File: config.mk
export PLATFORM = ihp-sg13g2
export DESIGN_NAME = pipe_control
export DESIGN_NICKNAME = d
export VERILOG_FILES = /design/src/rtl/pipe_pkg.sv /design/src/rtl/pipe_control_main_decoder.sv /design/src/rtl/pipe_control.sv
export SDC_FILE = /design/constraint.sdc
export NUM_CORES = 1
export LEC_CHECK = 0
export ABC_CLOCK_PERIOD_IN_PS = 4100
export BUFFER_PORTS_ARGS = -buffer_cell sg13g2_buf_2
export CAP_MARGIN = 20
export CORE_UTILIZATION = 27
export DETAILED_ROUTE_END_ITERATION = 16
export PLACE_DENSITY_LB_ADDON = 0.05
export SYNTH_ARGS = -nofsm -noshare
export SYNTH_HDL_FRONTEND = slang
export SYNTH_HIERARCHICAL = 1
export SYNTH_SLANG_ARGS = --single-unit
File: constraint.sdc
create_clock -name clk -period 4.1 [get_ports clk]
set_clock_uncertainty 0.2 [all_clocks]
set_input_delay 0.82 -clock clk [delete_from_list [all_inputs] [get_ports clk]]
set_output_delay 0.82 -clock clk [all_outputs]
set_load 0.05 [all_outputs]
File: src/rtl/pipe_pkg.sv
// Shared definitions for the pipeline sequencing controller: opcodes, FSM states
// and the {WB,ME,EX} control bundle handed to the datapath ID stage.
package pipe_pkg;

  localparam logic [5:0] OP_RTYPE = 6'b000000;
  localparam logic [5:0] OP_LW    = 6'b100011;
  localparam logic [5:0] OP_SW    = 6'b101011;
  localparam logic [5:0] OP_BEQ   = 6'b000100;
  localparam logic [5:0] OP_ADDI  = 6'b001000;
  localparam logic [5:0] OP_HALT  = 6'b111111;

  typedef enum logic [1:0] {
    RUN    = 2'd0,
    DRAIN  = 2'd1,
    HALTED = 2'd2
  } pipe_state_e;

  typedef struct packed {
    logic [1:0] wb;  // {RegWrite, ALU-select}
    logic [2:0] me;  // {Branch, MemRead, MemWrite}
    logic [3:0] ex;  // {RegDst, ALUOp[1:0], ALUSrc}
  } ctrl_t;

endpackage

File: src/rtl/pipe_control_main_decoder.sv
// Combinational opcode -> {WB,ME,EX} main control decoder; unknown opcodes and
// HALT produce an all-zero bundle.
module main_decoder
  import pipe_pkg::*;
(
  input  logic [5:0] opcode,
  output ctrl_t      ctrl
);

  always_comb begin
    ctrl = '0;
    case (opcode)
      OP_RTYPE: ctrl = '{wb: 2'b11, me: 3'b000, ex: 4'b0100};
      OP_LW:    ctrl = '{wb: 2'b10, me: 3'b010, ex: 4'b1001};
      OP_SW:    ctrl = '{wb: 2'b00, me: 3'b001, ex: 4'b1001};
      OP_BEQ:   ctrl = '{wb: 2'b00, me: 3'b100, ex: 4'b0010};
      OP_ADDI:  ctrl = '{wb: 2'b11, me: 3'b000, ex: 4'b1001};
      default:  ctrl = '0;
    endcase
  end

endmodule

File: src/rtl/pipe_control.sv
// Pipeline sequencing controller: owns pc and IF/ID, emits ID-stage controls,
// inserts load-use bubbles, redirects on taken branches and drains on HALT.
module pipe_control
  import pipe_pkg::*;
#(
  parameter logic [31:0] PC_RESET     = 32'h0,
  parameter int          DRAIN_CYCLES = 3
) (
  input  logic        clk,
  input  logic        rst,
  input  logic [31:0] instr_if,
  input  logic        branch_taken,
  input  logic [31:0] branch_target,
  output logic [31:0] pc,
  output logic [31:0] instr,
  output logic [1:0]  WBID,
  output logic [2:0]  MEID,
  output logic [3:0]  EXID,
  output logic        flush,
  output logic        stall,
  output logic        halted,
  output pipe_state_e state
);

  localparam int CW = (DRAIN_CYCLES < 1) ? 1 : $clog2(DRAIN_CYCLES + 1);

  logic [CW-1:0] drain_cnt;
  logic          mr_ex;
  logic [4:0]    rt_ex;
  ctrl_t         dec_ctrl;
  ctrl_t         emit_ctrl;
  logic [5:0]    opcode;
  logic          uses_rt;
  logic          redirect;
  logic          hazard;

  assign opcode = instr[31:26];

  main_decoder u_main_decoder (
    .opcode (opcode),
    .ctrl   (dec_ctrl)
  );

  assign uses_rt  = (opcode == OP_RTYPE) || (opcode == OP_SW) || (opcode == OP_BEQ);
  // A branch seen after the pipe has fully halted is ignored; only reset leaves HALTED.
  assign redirect = branch_taken && (state != HALTED);
  assign hazard   = mr_ex && (rt_ex != 5'd0) &&
                    ((rt_ex == instr[25:21]) || ((rt_ex == instr[20:16]) && uses_rt));
  assign stall    = (state == RUN) && hazard && !redirect;
  assign flush    = redirect;
  assign halted   = (state == HALTED);

  // instr=0 is the bubble/NOP encoding and must not raise RegWrite.
  always_comb begin
    emit_ctrl = '0;
    if ((state == RUN) && !stall && !redirect && (instr != 32'h0))
      emit_ctrl = dec_ctrl;
  end

  assign WBID = emit_ctrl.wb;
  assign MEID = emit_ctrl.me;
  assign EXID = emit_ctrl.ex;

  always_ff @(posedge clk or negedge rst) begin
    if (!rst) begin
      pc        <= PC_RESET;
      instr     <= 32'h0;
      mr_ex     <= 1'b0;
      rt_ex     <= 5'd0;
      state     <= RUN;
      drain_cnt <= '0;
    end else begin
      mr_ex <= emit_ctrl.me[1];
      rt_ex <= instr[20:16];
      if (redirect) begin
        pc        <= branch_target;
        instr     <= 32'h0;
        state     <= RUN;
        drain_cnt <= '0;
      end else begin
        case (state)
          RUN: begin
            if (!stall) begin
              if (opcode == OP_HALT) begin
                state     <= DRAIN;
                drain_cnt <= CW'(DRAIN_CYCLES);
              end else begin
                pc    <= pc + 32'd4;
                instr <= instr_if;
              end
            end
          end
          DRAIN: begin
            drain_cnt <= drain_cnt - CW'(1);
            if (drain_cnt <= CW'(1))
              state <= HALTED;
          end
          default: ;
        endcase
      end
    end
  end

endmodule

# Yosys cells after proc, flatten, opt, wreduce, memory -nomap -nowiden
# Index checks and enable logic that the tools add are counted.
# word_totals
ff_bits,74
in_bits,67
out_inout_bits,78
# classes
add_sub_neg,2
order_cmp,1
n_eq_ne,15
mux,19
reduce_logical,23
# ops
operator,n
32-bit two-way mux,8
9-bit case mux with 5 select lines,1
32-bit by 3-bit adder with 32-bit output (second input constant),1
32-bit nonzero test,1
6-bit equality test (second input constant),3
2-bit two-way mux,7
5-bit equality test,2
1-bit logical AND,9
9-bit two-way mux,1
2-bit case mux with 2 select lines,2
6-bit by 3-bit equality test with 1-bit output (second input constant),1
6-bit by 4-bit equality test with 1-bit output (second input constant),1
6-bit logical NOT,1
3-bit != test (second input constant),2
3-bit AND reduction,2
5-bit nonzero test,1
2-bit != test (second input constant),2
4-bit AND reduction,1
1-bit logical OR,3
3-bit by 2-bit != test with 1-bit output (second input constant),1
3-bit nonzero test,1
2-bit by 1-bit equality test with 1-bit output (second input constant),1
2-bit equality test (second input constant),1
2-bit by 1-bit less-or-equal comparator with 1-bit output (second input constant),1
other kinds (5),6

# Longest topological paths before layout
# Gate-level depths: netlist (run 1).
# depth
depth_word,13
ltp_mapped,9

# Modules after synthesis
# The synthesis (run 1) kept the hierarchy.
# by_module_without_submodules
module,n_inst,cells_per_inst,area_per_inst_um2,seq_area_each_um2
pipe_control,1,466,7336.7,3625.2
main_decoder,1,15,137.9,0.0

# Least setup slack after synthesis (run 1)
# Ideal clock, no wire load.
# synth_path
path_kind,input-to-output
from,input port branch_taken
to,output port MEID[1]
arrival_ns,1.849
t_required_ns,3.080
slack_ns,1.231
cell_stages,7
n_path_buf,1
cell_sequence,nor3_2 nand2_1 nor4_2 a21o_1 or2_1 buf_1 nor2_1
# synth_via
elab_chain_cells,8
# synth_rtl
element,line_no,text
start: declaration,pipe_control.sv:12,"input logic branch_taken,"
1-bit logical AND,pipe_control.sv:46,assign redirect = branch_taken && (state != HALTED);
1-bit logical NOT,pipe_control.sv:49,assign stall = (state == RUN) && hazard && !redirect;
1-bit logical AND,pipe_control.sv:49,
via stall,pipe_control.sv:20,"output logic stall,"
1-bit logical NOT,n/a,
1-bit logical AND (3 in a row),pipe_control.sv:56,if ((state == RUN) && !stall && !redirect && (instr != 32'h0))
9-bit two-way mux,pipe_control.sv:56,
end: declaration,pipe_control.sv:17,"output logic [2:0] MEID,"
# The timed path passes the listed nets, and every way through them passes these cells.

# Final worst setup path (run 1)
# layout_path
from,input port branch_taken
to,output port EXID[1]
# layout_via
elab_chain_cells,8
# layout_rtl
element,line_no,text
1-bit logical AND *,pipe_control.sv:46,
1-bit logical NOT *,"pipe_control.sv:49, pipe_control.sv:56",
1-bit logical AND,pipe_control.sv:49,
1-bit logical NOT,n/a,
1-bit logical AND,pipe_control.sv:56,
1-bit logical AND * (2 in a row),pipe_control.sv:56,
9-bit two-way mux *,pipe_control.sv:56,
end: declaration,pipe_control.sv:18,"output logic [3:0] EXID,"
# Every way passes the cells marked *; elsewhere a longest branch is shown, timed or not.

==> metrics.cfg, run 1 <==
[drt]
vias = 3958
vias_per_cell = 5.95
dr.pass1.iters = 4
drc = 0
routed_wl_mm = 19.6
ant_nets = 0
routedWlPerCell_um = 29.5
drtIter0Drc = 167

[grt]
use_metal2_pct = 15.4
grt_first_pass_wirelength_mm = 30.0
metal3_usage_pct = 11.2
grt_max_degree = 17
antenna_found_initial = 0
grt_pass1_vias = 4298
grt_overflow = 0
grt_usage_pct = 6.66
grt.busiest_layer = Metal2
metal4_usage_pct = 0.441

[setup_path]
cp_max_fo = 8
ff2ff_setup_slack_ns = 1.87
r2r_end = instr[12]
cp_common_cell = buf_2
cp-end-kind = output port
critPathArrivalTime_ns = 1.90
reg2reg_from = rt_ex[4]
cp_slowest_cell = nor4_2
worst-r2r-cell-count = 9
critPathMaxStageDelay_ns = 0.21
crit_chain = buf_2 -> nor3_2 -> nand2_1 -> nor4_2 -> a21o_1 -> or2_1 -> buf_1 -> nor2_1 -> buf_2
worstSetupStartpointType = primary input
critPathKind = in -> out
cp.required_ns = 3.08

[synth]
ys_seq_area_share_pct = 48.5
synth_common_cells = o21ai_1 (81), dfrbpq_1 (74), inv_1 (65)
yosys.area_share.simple_pct = 19.5
synthesis.area_um2 = 7480
synth_area_leaders = dfrbpq_1 (49%), o21ai_1 (9.8%), nand3_1 (5.9%)
synth_top_area_share_pct = 48.5
ys_ff_latch = 74
yosysWarnings = 4
ys_types = 31
synth_comb_area_leader = simple AND/OR/NAND/NOR gates
muxShareOfSynthArea_pct = 0.728
synth_ff_type = dfrbpq_1
synth_compound_area_share_pct = 18.1
syn-instance-count = 481
yosysMostFrequentCell = o21ai_1
synth_nets = 548
synth-xor-area-share_pct = 2.14
yosysTopAreaCell = dfrbpq_1
avgSynthCellArea_um2 = 15.5

[sta]
worstMarginPinSlew_ns = 0.530
relSlewSlack_pct = 78.9
rsz0062_at_grt = no
hold_violations = 0
final_max_slew_viol_count = 0
finalCriticalPeriod_ns = 2.92
period_share_pct = 71.3
drv_fanout = 1
worst_hold_slack_ns = 0.0596
max_freq_ghz = 0.342
finalSetupViolations = 0
final.setup.tns_ns = 0

[final_layout]
area_delta_synth_final_pct = 27.1
multi_input_area_um2 = 3030
drive_gt1_share_pct = 25.7
antennaDiodeCount = 0
fill_cells = 1824
ff_latch_area_um2 = 3630
nNetsFinal = 728
final_cell_area_um2 = 9500

[power]
ir_drop_mv = 3.71
powerDensity_nw_per_um2 = 423
p_leak_nw = 1130

[place]
portBuffers = 144
placed_area_um2 = 8720
place_congestion = 0.535
hpwlAfterDp_mm = 15.7

[cts]
h-tree-depth = 4
cts_hold_buf = 0
clk-insertion-delay-late_ns = 0.30
path_clk_slew_ns = 0.03
cts_tree = built
numCtsBuffers = 17
postCtsSetupRepairBufs = 0
cts_sinks = 74
root_buffer = buf_8
cts_max_path_buffers = 2
cts_resized = 0

[floorplan]
die_y_um = 201
start_util_pct = 27.7
die_x_um = 201
num_io_pins = 145
row_count = 43
core-area_um2 = 27000
dieArea_um2 = 40600
num_tap_cells = 0

[hold_path]
hold_path_end = rt_ex[4]
hold_class = reg -> reg
hold_path_depth = 0
hold_start = instr[20]

[flow_run]
max_cap_viol_count = 0

[outcome]
violations = max-fanout violations
status = finished, violations left

-- cell type report --
type / count / share of cell area (%)
Sequential cell: 74 / 38.2
Multi-Input combinational cell: 304 / 31.9
Timing Repair Buffer: 198 / 17.9
Clock buffer: 17 / 7.89
Inverter: 66 / 3.84
Clock inverter: 6 / 0.344
-- metal layers --
metal   up-vias  wire, µm  share of wire [%]
Metal1     2099         -                  -
Metal2     1827     10100                 52
Metal5        -         0                  0
Metal4        0       207                1.1
Metal3       32      9290                 47
-- sequential cells by signal, summed over array words and instances, names as in the netlist --
signal / flops
instr: 32
pc: 32
drain_cnt: 2
rt_ex: 5
state: 2
mr_ex: 1
-- stage by stage --
stage | setup WS, ns | total power (W) | utilization (%) | instances
floorplan | 1.23 | 0.00276 | - | 481
global placement | 1.27 | 0.00321 | 32.3 | 642
detailed placement | 1.18 | 0.00321 | 32.3 | 642
CTS | 0.988 | 0.00407 | 35.2 | 665
global route | 0.814 | 0.00426 | 35.2 | 665
finish | 1.18 | 0.00402 | 35.2 | 665
-- worst max path at each step --
stage	start	end	slack [ns]	cells past startpoint
5_1_grt	instr[29]	EXID[2]	0.81	7
6_report	branch_taken	EXID[1]	1.18	9
4_1_cts	instr[29]	EXID[2]	0.99	7
2_1_floorplan	branch_taken	MEID[1]	1.23	7
3_5_place_dp	branch_taken	EXID[2]	1.18	9
3_3_place_gp	branch_taken	EXID[2]	1.27	9
-- power by group --
group / switching (W) / internal, W
sequential: 0.000229 / 0.00142
clock: 0.000257 / 0.000588
combinational: 0.00105 / 0.000473
-- placed cells by master (no fill, tap or decap) --
master,Yosys,layout
mux2_1,3,3
and3_1,8,8
nor4_2,3,3
nor3_1,6,6
nor3_2,2,2
xor2_1,3,3
a22oi_1,20,20
buf_8,6,1
xnor2_1,8,8
a221oi_1,3,3
nand2_1,17,17
a21o_1,9,9
nand3b_1,1,1
and2_1,5,5
or2_1,4,4
nand4_1,11,11
a21oi_1,27,27
buf_16,0,16
buf_2,7,147
inv_1,65,71
nor2b_1,2,2
nand2b_1,6,6
o21ai_1,81,81
inv_4,1,1
nor2_1,18,18
nor4_1,12,12
buf_1,13,51
and4_1,5,5
nand3_1,49,49
or3_2,1,1
dfrbpq_1,74,74
-- critical path: cells and delay by family --
kind,cells,cell delay [ns]
AND/OR/NAND/NOR,5,0.58
AO/OA/AOI/OAI,1,0.13
buffers and inverters,3,0.36
-- kinds of logic (layout without fill, tap and decap cells) --
family                    Yosys count  count (layout)
and+or+nand+nor                   150             150
AOI/OAI and AO/OA                 140             140
buffers and inverters             103             287
DFF                                74              74
xor gates and xnor gates           11              11
muxes                               3               3
Note: power is estimated with default switching activity, not from simulation.
==> inputs of run 2 (changes only) <==
- ABC_CLOCK_PERIOD_IN_PS: 4100 -> 3000
- clock period: 4.1 -> 3 ns (I/O delays scaled with it)
==> metrics.cfg, run 2 (synthesis results as in run 1) <==
[outcome]
status = finished, violations left
violations = max-fanout violations

[grt]
grt_pass1_vias = 4246  ; -1.2%
grt_usage_pct = 6.65  ; -0.012 points
grt_overflow = 0  ; unchanged
antenna_found_initial = 0  ; unchanged
grt_max_degree = 17  ; unchanged
grt_first_pass_wirelength_mm = 29.7  ; -0.70%

[setup_path]
cp.required_ns = 2.20  ; -0.88 ns
critPathKind = reg -> out
cp-startpoint = instr[29]
reg2reg_from = pc[2]
worstSetupStartpointType = flip-flop
r2r_end = pc[24]
cp-end-kind = output port
ff2ff_setup_slack_ns = 0.88  ; -0.99 ns
critPathArrivalTime_ns = 1.72  ; -0.18 ns
worst-r2r-cell-count = 7  ; -2
critPathCapture = EXID[1]
cp_max_fo = 8  ; unchanged

[cts]
cts_tree = built
cts_resized = 0  ; unchanged
cts_hold_buf = 0  ; unchanged
h-tree-depth = 4  ; unchanged
clk-insertion-delay-late_ns = 0.30  ; about the same
cts_sinks = 74  ; unchanged
postCtsSetupRepairBufs = 0  ; unchanged
cts_max_path_buffers = 2  ; unchanged
root_buffer = buf_8
path_clk_slew_ns = 0.03  ; about the same
numCtsBuffers = 17  ; unchanged

[place]
place_congestion = 0.533  ; -0.39%
dp.cells = 649  ; +1.1%
hpwlAfterDp_mm = 16.0  ; +2.0%
pre_cts_ws_ns = 0.446  ; -0.734 ns
placed_area_um2 = 8780  ; +0.67%
portBuffers = 144  ; unchanged

[sta]
hold_violations = 0  ; unchanged
final_max_slew_viol_count = 0  ; unchanged
drv_fanout = 1  ; unchanged
max_freq_ghz = 0.397
rsz0062_at_grt = no
relSlewSlack_pct = 84.0  ; +5.1 points
finalCriticalPeriod_ns = 2.52
worst_slack_ns = 0.483  ; -0.695 ns
finalSetupViolations = 0  ; unchanged
period_share_pct = 83.9
final.setup.tns_ns = 0  ; unchanged
worstMarginPinSlew_ns = 0.401  ; -0.129 ns

[power]
clkPwrFrac_pct = 20.8  ; -0.3 points
p_leak_nw = 1140  ; +0.14%
combinationalPowerShare_pct = 38.3  ; +0.4 points
ir_drop_mv = 4.01  ; +8.1%
p_int_w = 0.00340  ; +37%
powerDensity_nw_per_um2 = 576  ; +36%
p_seq_share_pct = 41.0  ; about the same
switching_share_pct = 38.2  ; about the same
power_switching_w = 0.00211  ; +37%

[drt]
wl_metal4_um = 402  ; +94%
routedWlPerCell_um = 29.4  ; -0.12%
drc = 0  ; unchanged
drtIter0Drc = 163  ; -2.4%
vias_per_cell = 5.81  ; -2.3%
dr.pass1.iters = 4  ; unchanged
ant_nets = 0  ; unchanged
dr_wl_metal3_mm = 9.19  ; -1.1%
metal2Wirelength_mm = 10.2  ; +0.81%
routed_wl_mm = 19.8  ; +0.93%
vias = 3907  ; -1.3%

[floorplan]
dieArea_um2 = 40600  ; unchanged
num_tap_cells = 0  ; unchanged
die_y_um = 201  ; unchanged
start_util_pct = 27.7  ; unchanged
die_x_um = 201  ; unchanged
core-area_um2 = 27000  ; unchanged
row_count = 43  ; unchanged
num_io_pins = 145  ; unchanged

[hold_path]
hold_class = reg -> reg

[flow_run]
max_cap_viol_count = 0  ; unchanged

[final_layout]
final_cell_area_um2 = 9570  ; +0.73%
fin_util_pct = 35.5  ; +0.26 points
area_delta_synth_final_pct = 28.0
antennaDiodeCount = 0  ; unchanged
nNetsFinal = 735  ; +0.96%
largestRegisters = instr: 32 flops, pc: 32 flops, rt_ex: 5 flops
final_cells = 672  ; +1.1%
final_common_cell = buf_2
drive_gt1_share_pct = 26.2  ; +0.48 points
final_cell_mix = buf_2 (151), o21ai_1 (81), dfrbpq_1 (74)

[run 2: cell types whose count changed in the layout (fill, tap and decap cells not counted)]
cell / delta
buf_2: +4
buf_1: +3
nor4_2: +1
nor4_1: -1
[run 2: worst min path at each step]
stage | start | end | slack [ns] | depth (start not counted)
after floorplan | drain_cnt[1] | state[0] | 0.12 | 2
final | instr[18] | rt_ex[2] | 0.06 | 0
after global placement | instr[17] | rt_ex[1] | 0.06 | 0
after CTS | instr[18] | rt_ex[2] | 0.06 | 0
after global routing | instr[20] | rt_ex[4] | 0.03 | 0
after detailed placement | instr[18] | rt_ex[2] | 0.06 | 0
[run 2: critical path, stage by stage (launching register included)]
cell and delay, ns:
dfrbpq_1 0.25, nor4_2 0.30, a21oi_1 0.09, nor3_1 0.16
a21o_1 0.16, or2_1 0.09, buf_1 0.15, nor2_1 0.06
buf_2 0.14
[run 2: stage by stage]
stage          hold WS, ns  total power [W]
2_1_floorplan        0.118          0.00377
3_3_place_gp        0.0599          0.00441
3_5_place_dp        0.0565          0.00440
4_1_cts             0.0648          0.00557
5_1_grt             0.0301          0.00585
6_report            0.0570          0.00551
[run 2: layout make-up]
cell class              count  area (µm²)
inverters                  66         365
fillers                  1813       17400
clock buffers              17         749
multi-input cells         304        3040
clock inverters             6        32.7
flip-flops and latches     74        3630
repair buffers            205        1760
[run 2: power by group through the flow]
stage	Clock, W	Sequential, W	Combinational, W
6_report	0.00114	0.00226	0.00211
5_1_grt	0.00122	0.00232	0.00231
4_1_cts	0.00117	0.00227	0.00214
3_5_place_dp	0	0.00228	0.00213
3_3_place_gp	0	0.00227	0.00213
2_1_floorplan	0	0.00279	0.000977
[run 2: layer usage]
metal,vias up,part of all wire (%),track usage (%)
Metal4,2,2.0,0.276
Metal1,2107,-,-
Metal3,52,46,11.1
Metal2,1746,51,15.7
Metal5,-,0.015,0
==> inputs of run 3 (changes only) <==
- ABC_CLOCK_PERIOD_IN_PS: 3000 -> 2250
- clock period: 3 -> 2.25 ns (I/O delays scaled with it)
==> metrics.cfg, run 3 (synthesis results as in run 1) <==
[place]
portBuffers = 144  ; unchanged
hpwlAfterDp_mm = 16.0  ; about the same
place_congestion = 0.538  ; +0.90%
placed_area_um2 = 8830  ; +0.62%
dp.cells = 653  ; +0.62%

[final_layout]
drive_gt1_share_pct = 29.4  ; +3.2 points
fin_util_pct = 36.1  ; +0.67 points
final_common_cell = buf_2
antennaDiodeCount = 0  ; unchanged
final_cell_area_um2 = 9750  ; +1.9%
largestRegisters = instr: 32 flops, pc: 32 flops, rt_ex: 5 flops
area_delta_synth_final_pct = 30.5
final_cells = 677  ; +0.74%
nNetsFinal = 740  ; +0.68%
final_cell_mix = buf_2 (151), o21ai_1 (81), inv_1 (71)

[sta]
period_share_pct = 94.2
max_freq_ghz = 0.472
relSlewSlack_pct = 87.5  ; +3.5 points
final.setup.tns_ns = 0  ; unchanged
hold_violations = 0  ; unchanged
finalSetupViolations = 0  ; unchanged
rsz0062_at_grt = no
worstMarginPinSlew_ns = 0.314  ; -0.0877 ns
drv_fanout = 1  ; unchanged
final_max_slew_viol_count = 0  ; unchanged
finalCriticalPeriod_ns = 2.12

[setup_path]
cp-end-kind = output port
critPathArrivalTime_ns = 1.47  ; -0.25 ns
worstSetupStartpointType = flip-flop
cp_max_fo = 8  ; unchanged
cp-startpoint = rt_ex[0]
critPathMaxStageDelay_ns = 0.22  ; -0.08 ns
cp_slowest_cell = dfrbpq_1
cp_num_buf_inv = 2  ; unchanged
cpLargestDelayFamily = simple AND/OR/NAND/NOR gates
reg2reg_from = rt_ex[4]
cp.required_ns = 1.60  ; -0.60 ns
crit_chain = xnor2_1 -> nand4_1 -> nor4_2 -> a21o_1 -> or2_1 -> buf_4 -> nor2_1 -> buf_2
critPathKind = reg -> out

[flow_run]
max_cap_viol_count = 0  ; unchanged

[power]
powerDensity_nw_per_um2 = 765  ; +33%
p_leak_nw = 1120  ; -1.3%
ir_drop_mv = 10.9  ; +170%

[hold_path]
hold_class = reg -> reg
hold_start = instr[20]

[outcome]
violations = max-fanout violations
status = finished, violations left

[cts]
h-tree-depth = 4  ; unchanged
clk-insertion-delay-late_ns = 0.30  ; about the same
path_clk_slew_ns = 0.03  ; about the same
cts_max_path_buffers = 2  ; unchanged
root_buffer = buf_8
cts_sinks = 74  ; unchanged
cts_tree = built
numCtsBuffers = 17  ; unchanged

[grt]
grt_usage_pct = 6.66  ; +0.015 points
grt_first_pass_wirelength_mm = 30.0  ; +0.80%
grt_max_degree = 17  ; unchanged
antenna_found_initial = 0  ; unchanged
grt_pass1_vias = 4274  ; +0.66%
grt_overflow = 0  ; unchanged

[drt]
ant_nets = 0  ; unchanged
wl_metal4_um = 171  ; -57%
drc = 0  ; unchanged
routed.top_layer = Metal5
vias_per_cell = 5.91  ; +1.7%
vias = 4003  ; +2.5%
routedWlPerCell_um = 29.4  ; -0.18%
metal2Wirelength_mm = 10.4  ; +2.2%
dr.pass1.iters = 4  ; unchanged
dr_wl_metal3_mm = 9.31  ; +1.2%
routed_wl_mm = 19.9  ; +0.57%
drtIter0Drc = 140  ; -14%

[floorplan]
core-area_um2 = 27000  ; unchanged
dieArea_um2 = 40600  ; unchanged
start_util_pct = 27.7  ; unchanged
die_x_um = 201  ; unchanged
num_tap_cells = 0  ; unchanged
row_count = 43  ; unchanged
num_io_pins = 145  ; unchanged
die_y_um = 201  ; unchanged

[run 3: cell types whose count changed in the layout (fill, tap and decap cells not counted), sizes merged]
cell  before  now
buf      222  227
[run 3: layout make-up]
cell class	count	area (µm²)
sequential	74	3640
multi-input combinational	304	3110
inverter	66	365
timing repair buffer	210	1850
fill	1827	17200
clock inverter	6	32.7
clock buffer	17	749
[run 3: final timing paths]
path | to | slack (ns) | depth (start not counted)
max reg2reg | pc[8] | 0.37 | 10
min | rt_ex[4] | 0.05 | 0
max in group asynchronous | instr[17] | 1.19 | 3
min in group asynchronous | pc[8] | 0.18 | 1
min reg2reg | rt_ex[4] | 0.05 | 0
max | WBID[1] | 0.13 | 8
[run 3: per-layer routing]
| layer | vias up | track usage (%) |
|---|---|---|
| Metal1 | 2122 | - |
| Metal2 | 1830 | 15.5 |
| Metal3 | 49 | 11.5 |
| Metal4 | 2 | 0 |
| Metal5 | - | 0 |
[run 3: timing repair]
item,in CTS,in global routing
setup buffers,0,1
pin swaps,0,5
gates resized for setup,3,22
endpoints found under the setup margin,8,9
hold buffers,0,0
[run 3: worst register-to-register path, stage delays in order, from the launching register on]
cell,delay (ns)
dfrbpq_1,0.21
nor4_2,0.15
nor2b_2,0.16
nor4_2,0.07
buf_1,0.08
a221oi_1,0.18
buf_2,0.21
buf_2,0.14
buf_1,0.18
o21ai_1,0.08
a22oi_1,0.09
[run 3: power breakdown]
| part | switching [W] | total (W) | internal (W) |
|---|---|---|---|
| combinational | 0.00196 | 0.00290 | 0.000939 |
| clock | 0.000463 | 0.00154 | 0.00107 |
| sequential | 0.000435 | 0.00303 | 0.00260 |
| total | 0.00285 | 0.00746 | 0.00461 |
[run 3: stage by stage]
| step | worst slack (ns) | power (W) | hold slack [ns] |
|---|---|---|---|
| 2_1_floorplan | 0.114 | 0.00503 | 0.118 |
| 3_3_place_gp | 0.161 | 0.00593 | 0.0593 |
| 3_5_place_dp | 0.0804 | 0.00592 | 0.0545 |
| 4_1_cts | 0.0217 | 0.00750 | 0.0651 |
| 5_1_grt | 0.000784 | 0.00790 | 0.0561 |
| 6_report | 0.130 | 0.00746 | 0.0503 |
